This design was run with a modified .lib file in place of the original IHP SG13G2 PDK's. Gate delays, capacitances and power were changed (see the excerpt below), so these are not the results of the original IHP SG13G2. The PDK's .lef, .gds and wire RC files are unchanged.

$ cat src/rtl/cpu_ctrl_pkg.sv
// rtl/cpu_ctrl_pkg.sv - shared encodings for the pipeline hazard controller
// Contents: controller state encoding, register-0 constant.
package cpu_ctrl_pkg;

   typedef enum logic [1:0] {
      RUN       = 2'd0,
      FREEZE    = 2'd1,
      FREEZE_BR = 2'd2
   } hz_state_e;

   localparam logic [4:0] REG_ZERO = 5'd0;

endpackage

$ cat src/rtl/pipeline_hazard_ctrl_sat_counter.sv
// rtl/pipeline_hazard_ctrl_sat_counter.sv - saturating up-counter for performance debug
// Ports: clk, reset (async active-low), inc (count one), count (holds at all-ones).
module sat_counter #(
   parameter int W = 16
) (
   input  logic         clk,
   input  logic         reset,
   input  logic         inc,
   output logic [W-1:0] count
);

   logic [W-1:0] count_q;

   always_ff @(posedge clk or negedge reset) begin
      if (!reset) begin
         count_q <= '0;
      end else if (inc && (count_q != {W{1'b1}})) begin
         count_q <= count_q + {{(W-1){1'b0}}, 1'b1};
      end
   end

   assign count = count_q;

endmodule

$ cat src/rtl/pipeline_hazard_ctrl.sv
// rtl/pipeline_hazard_ctrl.sv - load-use stall, branch flush and memory freeze control
// Ports: clk, reset (async active-low); IF/ID and ID/EXE operand fields for the
// load-use check; branchTaken, memBusy; write enables for PC and the four
// pipeline registers; bubble requests for IF/ID, ID/EXE, EXE/MEM; saturating
// stallCycles / flushCount counters.
module pipeline_hazard_ctrl
   import cpu_ctrl_pkg::*;
#(
   parameter int CNT_W = 16
) (
   input  logic             clk,
   input  logic             reset,
   input  logic [4:0]       ifIdRs,
   input  logic [4:0]       ifIdRt,
   input  logic             ifIdUsesRt,
   input  logic             idExeMemRead,
   input  logic [4:0]       idExeRt,
   input  logic             branchTaken,
   input  logic             memBusy,
   output logic             pcWrite,
   output logic             ifIdWrite,
   output logic             idExeWrite,
   output logic             exeMemWrite,
   output logic             memWbWrite,
   output logic             ifIdFlush,
   output logic             idExeFlush,
   output logic             exeMemFlush,
   output logic [CNT_W-1:0] stallCycles,
   output logic [CNT_W-1:0] flushCount
);

   hz_state_e  state_q, state_d;
   logic [4:0] wr_en;      // {pc, ifId, idExe, exeMem, memWb}
   logic [2:0] flush;      // {ifId, idExe, exeMem}
   logic       stall_inc;
   logic       flush_inc;
   logic       load_use;
   logic       br_pend;

   assign load_use = idExeMemRead && (idExeRt != REG_ZERO) &&
                     ((idExeRt == ifIdRs) || (ifIdUsesRt && (idExeRt == ifIdRt)));

   // A branch latched during a freeze is replayed on the first non-busy cycle.
   assign br_pend = branchTaken || (state_q == FREEZE_BR);

   always_comb begin
      state_d   = state_q;
      wr_en     = 5'b00000;
      flush     = 3'b000;
      stall_inc = 1'b0;
      flush_inc = 1'b0;
      if (memBusy) begin
         stall_inc = 1'b1;
         state_d   = br_pend ? FREEZE_BR : FREEZE;
      end else begin
         state_d = RUN;
         if (br_pend) begin
            // Flush wins over load-use: the dependent instruction is discarded.
            wr_en     = 5'b11111;
            flush     = 3'b111;
            flush_inc = 1'b1;
         end else if (load_use) begin
            wr_en     = 5'b00111;
            flush     = 3'b010;
            stall_inc = 1'b1;
         end else begin
            wr_en = 5'b11111;
         end
      end
      // Outputs are Mealy, so reset must mask them combinationally.
      if (!reset) begin
         wr_en     = 5'b00000;
         flush     = 3'b000;
         stall_inc = 1'b0;
         flush_inc = 1'b0;
      end
   end

   always_ff @(posedge clk or negedge reset) begin
      if (!reset) begin
         state_q <= RUN;
      end else begin
         state_q <= state_d;
      end
   end

   assign {pcWrite, ifIdWrite, idExeWrite, exeMemWrite, memWbWrite} = wr_en;
   assign {ifIdFlush, idExeFlush, exeMemFlush} = flush;

   sat_counter #(.W(CNT_W)) u_stall_cnt (
      .clk   (clk),
      .reset (reset),
      .inc   (stall_inc),
      .count (stallCycles)
   );

   sat_counter #(.W(CNT_W)) u_flush_cnt (
      .clk   (clk),
      .reset (reset),
      .inc   (flush_inc),
      .count (flushCount)
   );

endmodule

$ cat config.mk
export PLATFORM = ihp-sg13g2
export DESIGN_NAME = pipeline_hazard_ctrl
export DESIGN_NICKNAME = d
export VERILOG_FILES = /design/src/rtl/cpu_ctrl_pkg.sv /design/src/rtl/pipeline_hazard_ctrl_sat_counter.sv /design/src/rtl/pipeline_hazard_ctrl.sv
export SDC_FILE = /design/constraint.sdc
export NUM_CORES = 1
export LEC_CHECK = 0
export BUFFER_PORTS_ARGS = -buffer_cell sg13g2_buf_2
export CELL_PAD_IN_SITES_DETAIL_PLACEMENT = 1
export CELL_PAD_IN_SITES_GLOBAL_PLACEMENT = 2
export CORE_MARGIN = 20
export CORE_UTILIZATION = 31
export CTS_BUF_LIST = sg13g2_buf_2
export DETAILED_ROUTE_END_ITERATION = 8
export LIB_FILES = /design/modified/sg13g2_stdcell_typ_1p20V_25C.lib
export PLACE_DENSITY = 0.87
export SLEW_MARGIN = 15
export SYNTH_ARGS = -nofsm -noshare
export SYNTH_HDL_FRONTEND = slang
export SYNTH_HIERARCHICAL = 1
export SYNTH_SLANG_ARGS = --single-unit
$ cat constraint.sdc
create_clock -name clk -period 1.4 [get_ports clk]
set_input_delay 0 -clock clk [delete_from_list [all_inputs] [get_ports clk]]
set_output_delay 0 -clock clk [all_outputs]
set_load 0.01 [all_outputs]
$ cat ihp-sg13g2_excerpts/config.mk
# From ihp-sg13g2/config.mk (excerpt)
# The design's config.mk overrides what is set with ?=.
export DONT_USE_CELLS += \
sg13g2_lgcp_1 \
sg13g2_sighold \
sg13g2_slgcp_1 \
sg13g2_dfrbp_2
export IO_PLACER_V ?= Metal2
export IO_PLACER_H ?= Metal3
export CORE_MARGIN ?= 17.5
export PLACE_DENSITY ?= 0.65
export MIN_ROUTING_LAYER    ?= Metal2
export MAX_ROUTING_LAYER    ?= Metal5
$ cat ihp-sg13g2_excerpts/tech.lef
# From ihp-sg13g2/lef/sg13g2_tech.lef (excerpt)
LAYER Metal2
  TYPE ROUTING ;
  DIRECTION VERTICAL ;
  PITCH 0.48 ;
  WIDTH 0.20 ;
END Metal2
LAYER Metal3
  TYPE ROUTING ;
  DIRECTION HORIZONTAL ;
  PITCH 0.42 ;
  WIDTH 0.20 ;
END Metal3
LAYER Metal4
  TYPE ROUTING ;
  DIRECTION VERTICAL ;
  PITCH 0.48 ;
  WIDTH 0.20 ;
END Metal4
LAYER Metal5
  TYPE ROUTING ;
  DIRECTION HORIZONTAL ;
  PITCH 0.42 ;
  WIDTH 0.20 ;
END Metal5
# From ihp-sg13g2/lef/sg13g2_stdcell.lef (excerpt)
SITE CoreSite
  CLASS CORE ;
  SIZE 0.48 BY 3.78 ;
END CoreSite
$ cat ihp-sg13g2_excerpts/setRC.tcl
# From ihp-sg13g2/setRC.tcl (excerpt)
# Resistance in kohm and capacitance in pF, per um of wire. Final timing uses extracted values instead.
set_layer_rc -layer Metal2 -resistance 2.53519E-03 -capacitance 1.69121E-04
set_layer_rc -layer Metal3 -resistance 1.54329E-03 -capacitance 1.82832E-04
set_layer_rc -layer Metal4 -resistance 6.31424E-04 -capacitance 1.66454E-04
set_layer_rc -layer Metal5 -resistance 6.84051E-04 -capacitance 8.57431E-05
set_wire_rc -signal -resistance 2.07259E-03 -capacitance 1.73072E-04
set_wire_rc -clock -resistance 2.48603E-03 -capacitance 1.44812E-04
$ cat ihp-sg13g2_excerpts/modified/cells.lib
/* modified .lib (not the original values) */
/* Excerpt of the modified library that the flow read. Cells: for some kinds of gate, the type with
   the most instances after synthesis of the first run. Some cells of the worst setup path after
   synthesis of the first run are included. Delay tables are given for some arcs of that path, cut
   to the rows and columns near its slews and loads. Of an arc's conditions, only those that set its
   delay on the path are kept. Further tables are examples, with their first few index points only.
   Everything else is left out. */
/* /design/modified/sg13g2_stdcell_typ_1p20V_25C.lib (modified) */
library (sg13g2_stdcell_typ_1p20V_25C) {
  delay_model : table_lookup;
  capacitive_load_unit (1,pf);
  leakage_power_unit : "1pW";
  time_unit : "1ns";
  voltage_unit : "1V";
  nom_voltage : 1.2;
  power_lut_template (POWER_7x7ds1) {
    variable_1 : input_transition_time;
    variable_2 : total_output_net_capacitance;
  }
  lu_table_template (TIMING_DELAY_7x7ds1) {
    variable_1 : input_net_transition;
    variable_2 : total_output_net_capacitance;
  }
  power_lut_template (passive_POWER_7x1ds1) {
    variable_1 : input_transition_time;
  }
  cell (sg13g2_a21o_1) {
    area : 12.7008;
    pin (X) {
      direction : "output";
      function : "((A1*A2)+B1)";
      timing () {
        related_pin : "B1";
        timing_sense : positive_unate;
        timing_type : combinational;
        when : "(A1 * !A2)";
        cell_rise (TIMING_DELAY_7x7ds1) {
          index_1 ("0.0186, 0.0966, 0.174");
          index_2 ("0.001, 0.0234");
          values ( \
            "0.0539518, 0.121566", \
            "0.0886876, 0.157893", \
            "0.110364, 0.18195" \
          );
        }
      }
    }
    pin (A1) {
      direction : "input";
      capacitance : 0.00266323;
    }
    pin (A2) {
      direction : "input";
      capacitance : 0.00275119;
    }
    pin (B1) {
      direction : "input";
      capacitance : 0.002579;
    }
  }
  cell (sg13g2_a21oi_2) {
    area : 14.5152;
    cell_leakage_power : 114.473;
    pin (Y) {
      direction : "output";
      function : "!((A1*A2)+B1)";
      internal_power () {
        related_pin : "B1";
        rise_power (POWER_7x7ds1) {
          index_1 ("0.0186, 0.0966, 0.174");
          index_2 ("0.001, 0.0468");
          values ( \
            "0.00353834, 0.00435235", \
            "0.0035274, 0.00400026", \
            "0.00390095, 0.00380522" \
          );
        }
      }
    }
    pin (A1) {
      direction : "input";
      capacitance : 0.00569678;
    }
    pin (A2) {
      direction : "input";
      capacitance : 0.00595867;
    }
    pin (B1) {
      direction : "input";
      capacitance : 0.00552731;
    }
  }
  cell (sg13g2_and2_1) {
    area : 9.072;
    cell_leakage_power : 60.5484;
    pin (X) {
      direction : "output";
      function : "(A*B)";
    }
    pin (A) {
      direction : "input";
      capacitance : 0.00289852;
    }
    pin (B) {
      direction : "input";
      capacitance : 0.00289118;
    }
  }
  cell (sg13g2_and4_2) {
    area : 16.3296;
    pin (X) {
      direction : "output";
      function : "(A*B*C*D)";
      timing () {
        related_pin : "D";
        timing_sense : positive_unate;
        timing_type : combinational;
        cell_rise (TIMING_DELAY_7x7ds1) {
          index_1 ("0.0186, 0.0966, 0.174");
          index_2 ("0.001, 0.0468");
          values ( \
            "0.122633, 0.194867", \
            "0.143518, 0.216025", \
            "0.159368, 0.232458" \
          );
        }
      }
    }
    pin (A) {
      direction : "input";
      capacitance : 0.00270598;
    }
    pin (B) {
      direction : "input";
      capacitance : 0.00284154;
    }
    pin (C) {
      direction : "input";
      capacitance : 0.00283904;
    }
    pin (D) {
      direction : "input";
      capacitance : 0.00284669;
    }
  }
  cell (sg13g2_buf_1) {
    area : 7.2576;
    cell_leakage_power : 37.5078;
    pin (X) {
      direction : "output";
      function : "A";
      timing () {
        related_pin : "A";
        timing_sense : positive_unate;
        timing_type : combinational;
        cell_rise (TIMING_DELAY_7x7ds1) {
          index_1 ("0.0186, 0.0966");
          index_2 ("0.001, 0.0234, 0.039");
          values ( \
            "0.0332996, 0.0772611, 0.106457", \
            "0.0555928, 0.0999828, 0.129226" \
          );
        }
      }
    }
    pin (A) {
      direction : "input";
      capacitance : 0.00271607;
    }
  }
  cell (sg13g2_dfrbpq_1) {
    area : 48.9888;
    cell_leakage_power : 204.206;
    pin (Q) {
      direction : "output";
      function : "IQ";
      timing () {
        related_pin : "CLK";
        timing_sense : non_unate;
        timing_type : rising_edge;
        cell_rise (TIMING_DELAY_7x7ds1) {
          index_1 ("0.0186, 0.0966");
          index_2 ("0.001, 0.0234, 0.039");
          values ( \
            "0.181322, 0.257005, 0.307252", \
            "0.224904, 0.301254, 0.351635" \
          );
        }
      }
    }
    pin (CLK) {
      direction : "input";
      capacitance : 0.00249271;
      internal_power () {
        rise_power (passive_POWER_7x1ds1) {
          index_1 ("0.0186, 0.0966");
          values ( \
            "0.00972118, 0.00938124" \
          );
        }
      }
    }
    pin (D) {
      direction : "input";
      capacitance : 0.00127766;
    }
    pin (RESET_B) {
      direction : "input";
      capacitance : 0.00457799;
    }
    ff (IQ,IQN) {
      clear : "RESET_B'";
      clocked_on : "CLK";
      next_state : "D";
    }
  }
  cell (sg13g2_inv_1) {
    area : 5.4432;
    cell_leakage_power : 32.1316;
    pin (Y) {
      direction : "output";
      function : "!(A)";
      timing () {
        related_pin : "A";
        timing_sense : negative_unate;
        timing_type : combinational;
        cell_fall (TIMING_DELAY_7x7ds1) {
          index_1 ("0.0186, 0.0966");
          index_2 ("0.001, 0.0234");
          values ( \
            "0.0222699, 0.080806", \
            "0.0444463, 0.131992" \
          );
        }
      }
    }
    pin (A) {
      direction : "input";
      capacitance : 0.00255203;
    }
  }
  cell (sg13g2_mux2_1) {
    area : 18.144;
    cell_leakage_power : 182.291;
    pin (X) {
      direction : "output";
      function : "(!S*A0)+(S*A1)";
      timing () {
        related_pin : "S";
        timing_sense : negative_unate;
        timing_type : combinational;
        when : "(A0 * !A1)";
        cell_fall (TIMING_DELAY_7x7ds1) {
          index_1 ("0.0186, 0.0966, 0.174");
          index_2 ("0.001, 0.0234");
          values ( \
            "0.137221, 0.202637", \
            "0.170272, 0.235617", \
            "0.191333, 0.256561" \
          );
        }
      }
    }
    pin (A0) {
      direction : "input";
      capacitance : 0.00225225;
    }
    pin (A1) {
      direction : "input";
      capacitance : 0.00233653;
    }
    pin (S) {
      direction : "input";
      capacitance : 0.00409075;
    }
  }
  cell (sg13g2_nand4_1) {
    area : 10.8864;
    cell_leakage_power : 65.9317;
    pin (Y) {
      direction : "output";
      function : "!(A*B*C*D)";
      timing () {
        related_pin : "B";
        timing_sense : negative_unate;
        timing_type : combinational;
        cell_fall (TIMING_DELAY_7x7ds1) {
          index_1 ("0.0186, 0.0966, 0.174");
          index_2 ("0.001, 0.0234, 0.039");
          values ( \
            "0.0562663, 0.196866, 0.29351", \
            "0.0767126, 0.222168, 0.319286", \
            "0.0912734, 0.24616, 0.343992" \
          );
        }
      }
    }
    pin (A) {
      direction : "input";
      capacitance : 0.00269877;
    }
    pin (B) {
      direction : "input";
      capacitance : 0.00282972;
    }
    pin (C) {
      direction : "input";
      capacitance : 0.00284733;
    }
    pin (D) {
      direction : "input";
      capacitance : 0.00281938;
    }
  }
  cell (sg13g2_nor2_1) {
    area : 7.2576;
    cell_leakage_power : 28.194;
    pin (Y) {
      direction : "output";
      function : "!(A+B)";
    }
    pin (A) {
      direction : "input";
      capacitance : 0.00325353;
    }
    pin (B) {
      direction : "input";
      capacitance : 0.00312339;
    }
  }
  cell (sg13g2_nor2_2) {
    area : 10.8864;
    pin (Y) {
      direction : "output";
      function : "!(A+B)";
      timing () {
        related_pin : "B";
        timing_sense : negative_unate;
        timing_type : combinational;
        cell_rise (TIMING_DELAY_7x7ds1) {
          index_1 ("0.0966, 0.174, 0.3294");
          index_2 ("0.001, 0.0234, 0.039");
          values ( \
            "0.0464264, 0.119918, 0.161933", \
            "0.0559314, 0.145452, 0.191183", \
            "0.0691132, 0.184497, 0.240018" \
          );
        }
      }
    }
    pin (A) {
      direction : "input";
      capacitance : 0.00620955;
    }
    pin (B) {
      direction : "input";
      capacitance : 0.00599662;
    }
  }
  cell (sg13g2_o21ai_1) {
    area : 9.072;
    cell_leakage_power : 53.1888;
    pin (Y) {
      direction : "output";
      function : "!((A1+A2)*B1)";
      timing () {
        related_pin : "A1";
        timing_sense : negative_unate;
        timing_type : combinational;
        cell_rise (TIMING_DELAY_7x7ds1) {
          index_1 ("0.0186, 0.0966");
          index_2 ("0.001, 0.0234");
          values ( \
            "0.0521364, 0.174429", \
            "0.0743717, 0.199705" \
          );
        }
      }
    }
    pin (A1) {
      direction : "input";
      capacitance : 0.0032704;
    }
    pin (A2) {
      direction : "input";
      capacitance : 0.00324038;
    }
    pin (B1) {
      direction : "input";
      capacitance : 0.00311334;
    }
  }
  cell (sg13g2_or2_1) {
    area : 9.072;
    cell_leakage_power : 64.3412;
    pin (X) {
      direction : "output";
      function : "(A+B)";
      timing () {
        related_pin : "A";
        timing_sense : positive_unate;
        timing_type : combinational;
        cell_rise (TIMING_DELAY_7x7ds1) {
          index_1 ("0.0186, 0.0966");
          index_2 ("0.001, 0.0234");
          values ( \
            "0.0580577, 0.126011", \
            "0.0963363, 0.164829" \
          );
        }
      }
    }
    pin (A) {
      direction : "input";
      capacitance : 0.00204906;
    }
    pin (B) {
      direction : "input";
      capacitance : 0.00190661;
    }
  }
  cell (sg13g2_xor2_1) {
    area : 14.5152;
    cell_leakage_power : 118.283;
    pin (X) {
      direction : "output";
      function : "(A^B)";
      timing () {
        related_pin : "A";
        timing_sense : non_unate;
        timing_type : combinational;
        cell_rise (TIMING_DELAY_7x7ds1) {
          index_1 ("0.0186, 0.0966");
          index_2 ("0.001, 0.0234");
          values ( \
            "0.0387593, 0.12584", \
            "0.0576441, 0.147686" \
          );
        }
      }
      internal_power () {
        related_pin : "B";
        rise_power (POWER_7x7ds1) {
          index_1 ("0.0186, 0.0966, 0.174");
          index_2 ("0.001, 0.0234, 0.039");
          values ( \
            "0.00831214, 0.00782236, 0.00756915", \
            "0.00749698, 0.00743204, 0.00726844", \
            "0.00731491, 0.00733968, 0.00721962" \
          );
        }
      }
    }
    pin (A) {
      direction : "input";
      capacitance : 0.00568782;
    }
    pin (B) {
      direction : "input";
      capacitance : 0.00508425;
    }
  }
}
(results with the modified .lib)
# Yosys cells after proc, flatten, opt, wreduce, memory -nomap -nowiden
# Index checks and enable logic that the tools add are counted.
# classes
add_sub_neg,2
mul,0
n_div,0
order_cmp,0
n_eq_ne,5
n_shift,0
mux,17
bitwise_logic,0
n_reduce_logical,8
# op_table
op,count
16-bit by 1-bit adder with 16-bit output (second input constant),2
16-bit inequality test (second input constant),2
5-bit 2-to-1 mux,4
5-bit equality test,2
3-bit 2-to-1 mux,3
1-bit 2-to-1 mux,7
2-bit 2-to-1 mux,3
1-bit logical AND,5
5-bit nonzero test,1
2-bit equality test (second input constant),1
1-bit logical OR,2
# totals
reg_bits,34
latch_bits,0
mem_bits_rw,0
rom_bits,0
in_bits,21
out_inout_bits,40
word_cells,35
memories,0

# Longest topological paths before layout
# Gate-level depths: netlist of the first run.
# depth
depth_word,9
ltp_mapped,9
mapped_depth_nobuf,9

# Cells and area by module
# Netlist of the first run, hierarchy kept.
# modules_own_cells
mod,n_inst,cells_per_inst,area_each_um2,seq_area_each_um2
sat_counter,2,68,1360.8,783.8
pipeline_hazard_ctrl,1,37,479.0,98.0

# Least setup slack after synthesis of the first run
# No wires, ideal clock.
# synth_timing
path_kind,register to register
startpoint,register state_q[0]
endpoint,register u_stall_cnt.count_q[14] (netlist: u_stall_cnt/count[14])
setup_time_ns,0.141
arrival_time_ns,1.126
required_time_ns,1.259
path_slack_ns,0.132
path_stages_with_launch,10
path_buffers,0
period_less_slack_ns,1.268
cell_sequence,dfrbpq_1 -> inv_1 -> a21oi_1 -> nand2_1 -> nor3_1 -> a21o_1 -> and4_2 -> nand4_1 -> nor2_2 -> mux2_1
# synth_between
elab_chain_cells,6
# synth_rtl
item,line,text
from (decl),pipeline_hazard_ctrl.sv:32,"hz_state_e state_q, state_d;"
from (signal assigned),pipeline_hazard_ctrl.sv:83,state_q <= state_d;
2-bit equality test,pipeline_hazard_ctrl.sv:44,assign br_pend = branchTaken || (state_q == FREEZE_BR);
1-bit logical OR,pipeline_hazard_ctrl.sv:44,
1-bit 2-to-1 mux,pipeline_hazard_ctrl.sv:57,if (br_pend) begin
1-bit 2-to-1 mux,pipeline_hazard_ctrl.sv:52,if (memBusy) begin
1-bit 2-to-1 mux,pipeline_hazard_ctrl.sv:71,if (!reset) begin
net stall_inc,pipeline_hazard_ctrl.sv:35,logic stall_inc;
1-bit logical AND,pipeline_hazard_ctrl_sat_counter.sv:17,end else if (inc && (count_q != {W{1'b1}})) begin
to (signal assigned),pipeline_hazard_ctrl_sat_counter.sv:18,"count_q <= count_q + {{(W-1){1'b0}}, 1'b1};"
to (decl),pipeline_hazard_ctrl_sat_counter.sv:12,logic [W-1:0] count_q;
# The timed path passes the listed nets, and every way through them passes these cells.
# A chain may end at the register's enable or synchronous reset.

# Worst setup path in the final report of the first run
# layout_timing
startpoint,register state_q[0]
endpoint,register u_stall_cnt.count_q[13] (netlist: u_stall_cnt/count[13])
# Same word-level chain as after synthesis.

# Cells and area after synthesis of the first run, for the excerpt's cell types
# synth_cell_usage
cell_type,count,total_area_um2
dfrbpq_1,34,1665.6
nor2_1,21,152.4
xor2_1,15,217.7
and2_1,13,117.9
a21oi_2,12,174.2
and4_2,8,130.6
nand4_1,8,87.1
mux2_1,4,72.6
buf_1,4,29.0
inv_1,4,21.8
a21o_1,3,38.1
nor2_2,2,21.8
o21ai_1,2,18.1
or2_1,2,18.1
types not in the excerpt (15),41,435.3
total,173,3200.5

# Cell delays on the worst setup path before layout of the first run
# No wires, ideal clock.
# synth_launch
path_kind,register to register
launch_clk_at_ns,0.0000
# synth_path_arcs
cell_type,pins,edge_in_out,in_slew_ns,fanout,load_pF,arc_delay_ns,out_arrival_ns
dfrbpq_1,CLK -> Q,rise -> rise,0.0000,1,0.0026,0.1763,0.1763
inv_1,A -> Y,rise -> fall,0.0270,1,0.0029,0.0300,0.2063
a21oi_1,A2 -> Y,fall -> rise,0.0197,6,0.0184,0.1607,0.3670
nand2_1,B -> Y,rise -> fall,0.1804,1,0.0030,0.0678,0.4349
nor3_1,C -> Y,fall -> rise,0.0390,1,0.0026,0.0687,0.5035
a21o_1,B1 -> X,rise -> rise,0.0688,3,0.0091,0.1010,0.6046
and4_2,D -> X,rise -> rise,0.0524,6,0.0206,0.1626,0.7671
nand4_1,B -> Y,rise -> fall,0.0562,3,0.0113,0.1317,0.8988
nor2_2,B -> Y,fall -> rise,0.1314,2,0.0069,0.0720,0.9709
mux2_1,S -> X,rise -> fall,0.0591,1,0.0013,0.1552,1.1261
# synth_capture
arrival_time_ns,1.1261
required_time_ns,1.2586
path_slack_ns,0.1325

(results with the modified .lib)
==> impl_metrics.tcl, run 1 <==
set metrics [dict create \
    final_cell_mix "buf_2, dfrbpq_1, nor2_1" \
    finalNonFillerCells 251 \
    fin_nets 268 \
    yosysUniqueCellTypes 29 \
    setup_violations 0 \
    regArea_um2 1670 \
    syn_inst 173 \
    yosysSeqAreaShare_pct 52.0 \
    clockBufferDepth 2 \
    hold_viol_final 0 \
    synth_warnings 5 \
    place_inst 234 \
    worst_slew_pin_slew_ns 0.208 \
    period_needed_ns 1.25 \
    synth.cell_area_um2 3200 \
    drtAntennaViolNets 0 \
    grt_max_degree 9 \
    core.rowCount 26 \
    startpoint_type "register" \
    worstPathRequired_ns 1.43 \
    dp_hpwl_mm 5.51 \
    status "finished clean" \
    cts_max_level 3 \
    wl_metal2_mm 4.08 \
    cap_violations 0 \
    p_leak_uw 0.264 \
    grt_antenna_before_repair 0 \
    crit_chain "inv_1 -> a21oi_1 -> nand2_1 -> nor3_1 -> a21o_1 -> and4_2 -> and2_2 -> nand4_1 -> mux2_1" \
    remaining_drc_errors 0 \
    syn2layout_area_growth_pct 21.1 \
    dieArea_um2 20100 \
    wl_per_cell_um 27.2 \
    cts_buffers 9 \
    worstSkewPairLatency_ns 0.17 \
    synth-main-ff-cell "dfrbpq_1" \
    hold_path_class "in -> async" \
    core_um2 9950 \
    cpLargestDelayFamily "simple AND/OR/NAND/NOR gates" \
    drive_gt1_share_pct 38.2 \
    max_freq_mhz 800 \
    initial_core_util_pct 32.2 \
    synth_seq_cells 34 \
    portBuffers 60 \
    well_tap_count 0 \
    fin_tns_setup_ns 0 \
    cts_tree "done" \
    fin_worst_skew_ns 0.00548 \
    synth_fp_nets 194 \
    rsz0062_at_grt "false" \
    ios 61 \
    cp_max_fo 6 \
    vias 1421 \
    route.metal3.wl_mm 2.74 \
    ir_worst_vdd_mv 4.26 \
    maxSlewHeadroom_pct 91.7 \
    max_stage_delay_ns 0.20 \
    holdWs_ns 0.0300 \
    critPathBufInv 1 \
    fill_cells 711 \
    crit_type "reg -> reg" \
    drt_pass1_iterations 5 \
    crit_arrival_ns 1.28 \
    drtIter0Drc 41 \
    drv_fanout 0 \
    cts.sinks 34 \
    postSynthAreaPerCell_um2 18.5 \
    gp_congestion 0.508 \
    end_kind "register" \
    overflow 0 \
    grt_pass1_wl_mm 10.4 \
    path_clk_slew_ns 0.03 \
    cp_slowest_cell "dfrbpq_1" \
    wirelength_mm 6.83 \
    finalCritPeriodShare_pct 89.3 \
    multi_input_area_um2 1460 \
    die_w_um 142 \
    cts_resized 0 \
    grt_pass1_vias 1560 \
    diodes 0 \
    groute.usage.overall_pct 4.84 \
    fp.dieH_um 142 \
    powerDensity_nw_per_um2 549 \
    power_uw 2130 \
    finalMaxSlewViolations 0 \
    dr_wl_metal4_um 10 \
    clockRootBuffer "buf_2" \
    vias_per_cell 5.66 \
    mostFrequentLayoutCell "buf_2" \
]
-- area by class of cell --
class / count / share of cell area [%]
clock buffers: 9 / 2.11
clock inverters: 6 / 0.842
repair buffers: 69 / 16.0
flip-flops and latches: 34 / 43.0
multi-input cells: 129 / 37.5
inverters: 4 / 0.562
-- logic make-up (layout without fill, tap and decap cells) --
| kind of cell | Yosys count | after routing | synth area share, % |
|---|---|---|---|
| and+or+nand+nor | 81 | 81 | 25.5 |
| DFF | 34 | 34 | 52.0 |
| AOI/OAI and AO/OA | 28 | 28 | 10.5 |
| xor gates and xnor gates | 16 | 16 | 7.26 |
| buffers and inverters | 10 | 88 | 2.49 |
| muxes | 4 | 4 | 2.27 |
-- stage by stage --
step,area (um2),setup WS (ns),util [%]
after floorplan,3200,0.132,-
after global placement,3740,0.127,37.6
after detailed placement,3740,0.0953,37.6
after CTS,3870,0.0904,38.9
after global routing,3880,0.0355,39.0
final,3880,0.150,39.0
-- power by group --
| part | total (uW) | internal (uW) | switching [uW] |
|---|---|---|---|
| Sequential | 1440 | 1330 | 112 |
| Clock | 344 | 125 | 219 |
| Combinational | 340 | 157 | 183 |
| Total | 2130 | 1610 | 514 |
-- path summary, 6_finish.rpt --
check / from / endpoint / slack [ns] / depth (start not counted)
setup reg to reg: state_q[0] / u_stall_cnt/count[13] / 0.15 / 9
hold reg to reg: u_flush_cnt/count[9] / u_flush_cnt/count[9] / 0.33 / 1
setup / recovery: state_q[0] / u_stall_cnt/count[13] / 0.15 / 9
hold / removal: reset / state_q[0] / 0.03 / 1
max in group asynchronous: reset / u_flush_cnt/count[0] / 0.80 / 5
min in group clk: branchTaken / state_q[0] / 0.07 / 4
-- routing by layer --
layer   up-vias  share of wire, %  track usage (%)
Metal2      631                60             12.6
Metal1      784                 -                -
Metal3        6                40             7.42
Metal4        0              0.15                0
Metal5        -                 0                0
-- cell usage after synthesis (3+ instances only) --
cell type   n  area share, %
xor2_1     15            6.8
a21oi_2    12            5.4
nor2_1     21            4.8
nand2b_1    3           0.85
and3_1      4            1.6
a21o_1      3            1.2
nand2_1     7            1.6
inv_1       4           0.68
a21oi_1     8            2.3
nand4_1     8            2.7
mux2_1      4            2.3
a22oi_1     3            1.0
dfrbpq_1   34             52
and4_2      8            4.1
buf_1       4           0.91
nor2b_1     3           0.85
and2_1     13            3.7
-- flip-flops by register name, summed over array words and instances, names as in the netlist --
| register | flops |
|---|---|
| state_q | 2 |
| u_flush_cnt/count | 16 |
| u_stall_cnt/count | 16 |
-- worst register-to-register path, stage delays in order, from the launching register on --
cell and delay, ns:
dfrbpq_1 0.20, inv_1 0.03, a21oi_1 0.10, nand2_1 0.06
nor3_1 0.07, a21o_1 0.12, and4_2 0.18, and2_2 0.11
nand4_1 0.10, mux2_1 0.15
-- repair_timing --
item | CTS | global route
setup buffers | 0 | 1
hold buffers | 1 | 0
hold endpoints to repair | 2 | 0
endpoints found under the setup margin | 0 | 1
No activity file was read; power rests on OpenSTA's default activity.
==> run 2: changes to the inputs <==
--- a/config.mk
+++ b/config.mk
@@ -9,11 +9,11 @@
 export CELL_PAD_IN_SITES_DETAIL_PLACEMENT = 1
 export CELL_PAD_IN_SITES_GLOBAL_PLACEMENT = 2
 export CORE_MARGIN = 20
-export CORE_UTILIZATION = 31
+export CORE_UTILIZATION = 35
 export CTS_BUF_LIST = sg13g2_buf_2
 export DETAILED_ROUTE_END_ITERATION = 8
 export LIB_FILES = /design/modified/sg13g2_stdcell_typ_1p20V_25C.lib
-export PLACE_DENSITY = 0.87
+export PLACE_DENSITY = 0.93
 export SLEW_MARGIN = 15
 export SYNTH_ARGS = -nofsm -noshare
 export SYNTH_HDL_FRONTEND = slang
==> constraint.sdc (replaced) <==
create_clock -name clk -period 1.2 [get_ports clk]
set_input_delay 0 -clock clk [delete_from_list [all_inputs] [get_ports clk]]
set_output_delay 0 -clock clk [all_outputs]
set_load 0.01 [all_outputs]
(results with the modified .lib)
==> impl_metrics.tcl, run 2 (same netlist as run 1, synthesis figures left out) <==
set metrics [dict create \
    startpoint_type "register" \
    period_needed_ns 1.16 \
    gp_congestion 0.496 \
    cts_tree "done" \
    grt_max_degree 9 \
    reg2reg_depth 10 \
    worst_slew_pin_slew_ns 0.198 \
    hold_path_class "in -> async" \
    p_sw_share_pct 24.6 \
    fin_nets 286 \
    fill_cells 608 \
    drv_fanout 0 \
    grt_antenna_before_repair 0 \
    dp_hpwl_mm 5.61 \
    overflow 0 \
    diodes 0 \
    clockRootBuffer "buf_2" \
    worstSkewPairLatency_ns 0.16 \
    core.rowCount 24 \
    reg2reg_slack_ns 0.04 \
    clock_power_share_pct 16.5 \
    path_clk_slew_ns 0.04 \
    cap_violations 0 \
    ir_worst_vdd_mv 3.53 \
    remaining_drc_errors 0 \
    syn2layout_area_growth_pct 26.2 \
    crit_arrival_ns 1.19 \
    well_tap_count 0 \
    vias_per_cell 5.51 \
    fp.dieH_um 136 \
    mostFrequentLayoutCell "buf_2" \
    cp_max_fo 3 \
    portBuffers 60 \
    p_int_uw 1890 \
    die_w_um 136 \
    clockBufferDepth 2 \
    wirelength_mm 7.02 \
    pwr-share-seq_pct 66.4 \
    r2r_end "u_stall_cnt/count[14]" \
    max_freq_mhz 863 \
    fin_tns_setup_ns 0 \
    wl_per_cell_um 26.1 \
    grt_pass1_vias 1554 \
    drtIter0Drc 67 \
    rsz0062_at_grt "true" \
    powerDensity_nw_per_um2 622 \
    finalCritPeriodShare_pct 96.6 \
    setup_violations 0 \
    cts.sinks 34 \
    worstPathRequired_ns 1.23 \
    fin_worst_skew_ns 0.00587 \
    maxSlewHeadroom_pct 92.1 \
    p_switching_uw 618 \
    crit_type "reg -> reg" \
    p_leak_uw 0.192 \
    fin_area_um2 4040 \
    cts_buffers 9 \
    drt_pass1_iterations 4 \
    holdWs_ns 0.0344 \
    status "finished clean" \
    end_kind "register" \
    dieArea_um2 18400 \
    combPwrFrac_pct 17.2 \
    cts_max_level 3 \
    r2r_start "state_q[0]" \
    final_cell_mix "buf_2, dfrbpq_1, buf_1" \
    ios 61 \
    grt_pass1_wl_mm 10.6 \
    hold_viol_final 0 \
    drtAntennaViolNets 0 \
    finalMaxSlewViolations 0 \
    core_um2 8620 \
    groute.usage.overall_pct 5.44 \
    initial_core_util_pct 37.1 \
    vias 1482 \
    drive_gt1_share_pct 39.0 \
    placed_area_um2 3860 \
]
## run 2: changes by cell type in the layout (fill, tap and decap cells not counted), sizes merged
cell  before  now
buf       77   95
## run 2: layer usage
metal | global-route usage [%] | routed length [um]
Metal5 | 0 | 0
Metal4 | 0 | 92
Metal3 | 8.06 | 2730
Metal2 | 14.5 | 4190
## run 2: timing repair
| action | CTS | global route |
|---|---|---|
| setup endpoints to repair | 0 | 15 |
| endpoints found under the hold margin | 2 | 0 |
| gates resized for setup | 0 | 7 |
| setup buffers | 0 | 4 |
| hold buffers | 1 | 0 |
## run 2: critical path: stages (launching register included)
cell	delay [ns]
dfrbpq_1	0.21
inv_2	0.03
a21oi_2	0.09
nand2_2	0.05
nor3_2	0.06
a21o_1	0.10
and4_2	0.14
nand4_1	0.09
buf_4	0.07
nor2_2	0.05
mux2_1	0.15
## run 2: layout make-up
| class | instances | area (um2) | area share, % |
|---|---|---|---|
| clock buffer | 9 | 81.6 | 2.02 |
| clock inverter | 6 | 32.7 | 0.809 |
| inverter | 4 | 23.6 | 0.584 |
| multi-input combinational | 129 | 1480 | 36.5 |
| sequential | 34 | 1670 | 41.2 |
| timing repair buffer | 87 | 760 | 18.8 |
## run 2: worst max path at each step
stage	end	cells past startpoint	startpoint
after detailed placement	u_stall_cnt/count[14]	11	idExeRt[2]
after CTS	u_stall_cnt/count[14]	10	state_q[0]
after floorplan	u_stall_cnt/count[14]	9	state_q[0]
after global placement	u_stall_cnt/count[14]	11	idExeRt[3]
final	u_stall_cnt/count[14]	10	state_q[0]
after global routing	u_stall_cnt/count[15]	11	state_q[0]
## run 2: power groups by stage
stage	combinational, uW	sequential, uW	clock (uW)
after floorplan	162	1700	0
after global placement	422	1680	0
after detailed placement	436	1690	0
after CTS	440	1670	426
after global routing	485	1690	475
final	432	1670	413
## run 2: per-stage QoR
stage,instances,setup slack [ns],total power (uW),util [%]
finish,269,0.0406,2510,46.8
global route,269,-0.0354,2650,46.8
CTS,265,0.000588,2540,46.3
detailed placement,249,-0.00584,2120,44.8
global placement,249,0.0140,2100,44.8
floorplan,173,0.00990,1860,-
==> run 3: changes to the inputs <==
--- a/config.mk
+++ b/config.mk
@@ -11,9 +11,10 @@
 export CORE_MARGIN = 20
 export CORE_UTILIZATION = 35
 export CTS_BUF_LIST = sg13g2_buf_2
+export CTS_CLUSTER_SIZE = 6
 export DETAILED_ROUTE_END_ITERATION = 8
 export LIB_FILES = /design/modified/sg13g2_stdcell_typ_1p20V_25C.lib
-export PLACE_DENSITY = 0.93
+export PLACE_DENSITY_LB_ADDON = 0.1
 export SLEW_MARGIN = 15
 export SYNTH_ARGS = -nofsm -noshare
 export SYNTH_HDL_FRONTEND = slang
(results with the modified .lib)
==> impl_metrics.tcl, run 3 (same netlist as run 1, synthesis figures left out) <==
set metrics [dict create \
    crit_arrival_ns 1.15 \
    worstPathRequired_ns 1.22 \
    ios 61 \
    regArea_um2 1670 \
    fill_cells 608 \
    clockBufferDepth 2 \
    remaining_drc_errors 0 \
    status "finished clean" \
    ir_worst_vdd_mv 5.41 \
    vias 1483 \
    overflow 0 \
    rsz0062_at_grt "true" \
    fin_area_um2 4020 \
    cts_tree "done" \
    cts.sinks 34 \
    end_kind "register" \
    placed_area_um2 3840 \
    cts_buffers 9 \
    gp_congestion 0.578 \
    die_w_um 136 \
    p_int_uw 1890 \
    cts_max_level 3 \
    portBuffers 60 \
    fin_worst_skew_ns 0.00598 \
    drv_fanout 0 \
    vias_per_cell 5.53 \
    place_ws_ns -0.00903 \
    finalCritPeriodShare_pct 94.2 \
    grt_pass1_vias 1670 \
    worstSkewPairLatency_ns 0.16 \
    crit_type "reg -> reg" \
    mostFrequentLayoutCell "buf_2" \
    drtAntennaViolNets 0 \
    grt_pass1_wl_mm 10.9 \
    clockRootBuffer "buf_2" \
    hold_viol_final 0 \
    p_leak_uw 0.193 \
    grt_max_degree 9 \
    powerDensity_nw_per_um2 623 \
    hold_path_class "in -> async" \
    drt_pass1_iterations 4 \
    grt_antenna_before_repair 0 \
    pwr-share-seq_pct 66.9 \
    period_needed_ns 1.13 \
    fin_nets 285 \
    core_um2 8620 \
    core.rowCount 24 \
    setup_violations 0 \
    groute.usage.overall_pct 5.55 \
    maxSlewHeadroom_pct 92.2 \
    cap_violations 0 \
    fp.dieH_um 136 \
    p_switching_uw 619 \
    diodes 0 \
    cp_max_fo 4 \
    worst_slack_ns 0.0699 \
    finalMaxSlewViolations 0 \
    wirelength_mm 7.03 \
    drive_gt1_share_pct 38.1 \
    multi_input_area_um2 1480 \
    path_clk_slew_ns 0.04 \
    clock_power_share_pct 16.5 \
    syn2layout_area_growth_pct 25.7 \
    wl_per_cell_um 26.2 \
    drtIter0Drc 42 \
    max_freq_mhz 885 \
    dp_hpwl_mm 5.68 \
    initial_core_util_pct 37.1 \
    fin_tns_setup_ns 0 \
    well_tap_count 0 \
    worst_slew_pin_slew_ns 0.196 \
    startpoint_type "register" \
    power_uw 2510 \
    combPwrFrac_pct 16.6 \
    final_cell_mix "buf_2, dfrbpq_1, buf_1" \
    p_sw_share_pct 24.7 \
    dieArea_um2 18400 \
]
[run 3: critical path: stages (launching register included)]
cell      delay (ns)
dfrbpq_1        0.21
inv_2           0.03
a21oi_2         0.08
nand2_2         0.04
nor3_2          0.06
a21o_1          0.10
and4_2          0.13
buf_1           0.08
and3_2          0.13
a21oi_1         0.08
nor2_1          0.06
[run 3: area by class of cell]
type                       count  area share (%)
clock buffer                   9            2.03
clock inverter                 6           0.812
inverter                       4           0.586
multi-input combinational    129            36.7
sequential                    34            41.4
timing repair buffer          86            18.5
[run 3: layer usage]
| metal | routed length, um | up-vias | share of wire [%] | global-route usage, % |
|---|---|---|---|---|
| Metal1 | - | 813 | - | - |
| Metal2 | 3890 | 660 | 55 | 13.9 |
| Metal3 | 3090 | 10 | 44 | 8.83 |
| Metal4 | 53 | 0 | 0.75 | 0.0781 |
| Metal5 | 0 | - | 0 | 0 |
[run 3: power by group through the flow]
stage,clock network [uW],logic [uW],registers (uW)
global placement,0,408,1680
detailed placement,0,424,1690
global route,477,470,1690
CTS,438,429,1680
finish,413,417,1680
floorplan,0,162,1700
[run 3: path summary, 6_finish.rpt]
kind,start,end,slack [ns],cells past startpoint
setup / recovery,state_q[0],u_stall_cnt/count[6],0.07,10
hold reg to reg,u_flush_cnt/count[9],u_flush_cnt/count[9],0.33,1
setup reg to reg,state_q[0],u_stall_cnt/count[6],0.07,10
min in group clk,branchTaken,state_q[0],0.08,4
max in group asynchronous,reset,u_flush_cnt/count[14],0.73,4
hold / removal,reset,state_q[0],0.02,1
[run 3: timing repair]
action	in CTS	in global routing
hold endpoints to repair	2	0
gates resized for setup	0	6
endpoints found under the setup margin	0	12
hold buffers	1	0
setup buffers	0	4
[run 3: metrics by stage]
step                hold slack (ns)  cells  util, %
CTS                         0.00613    264     46.1
global placement              0.132    248     44.6
finish                       0.0216    268     46.7
detailed placement            0.134    248     44.6
floorplan                    0.0772    173        -
global route               0.000799    268     46.7
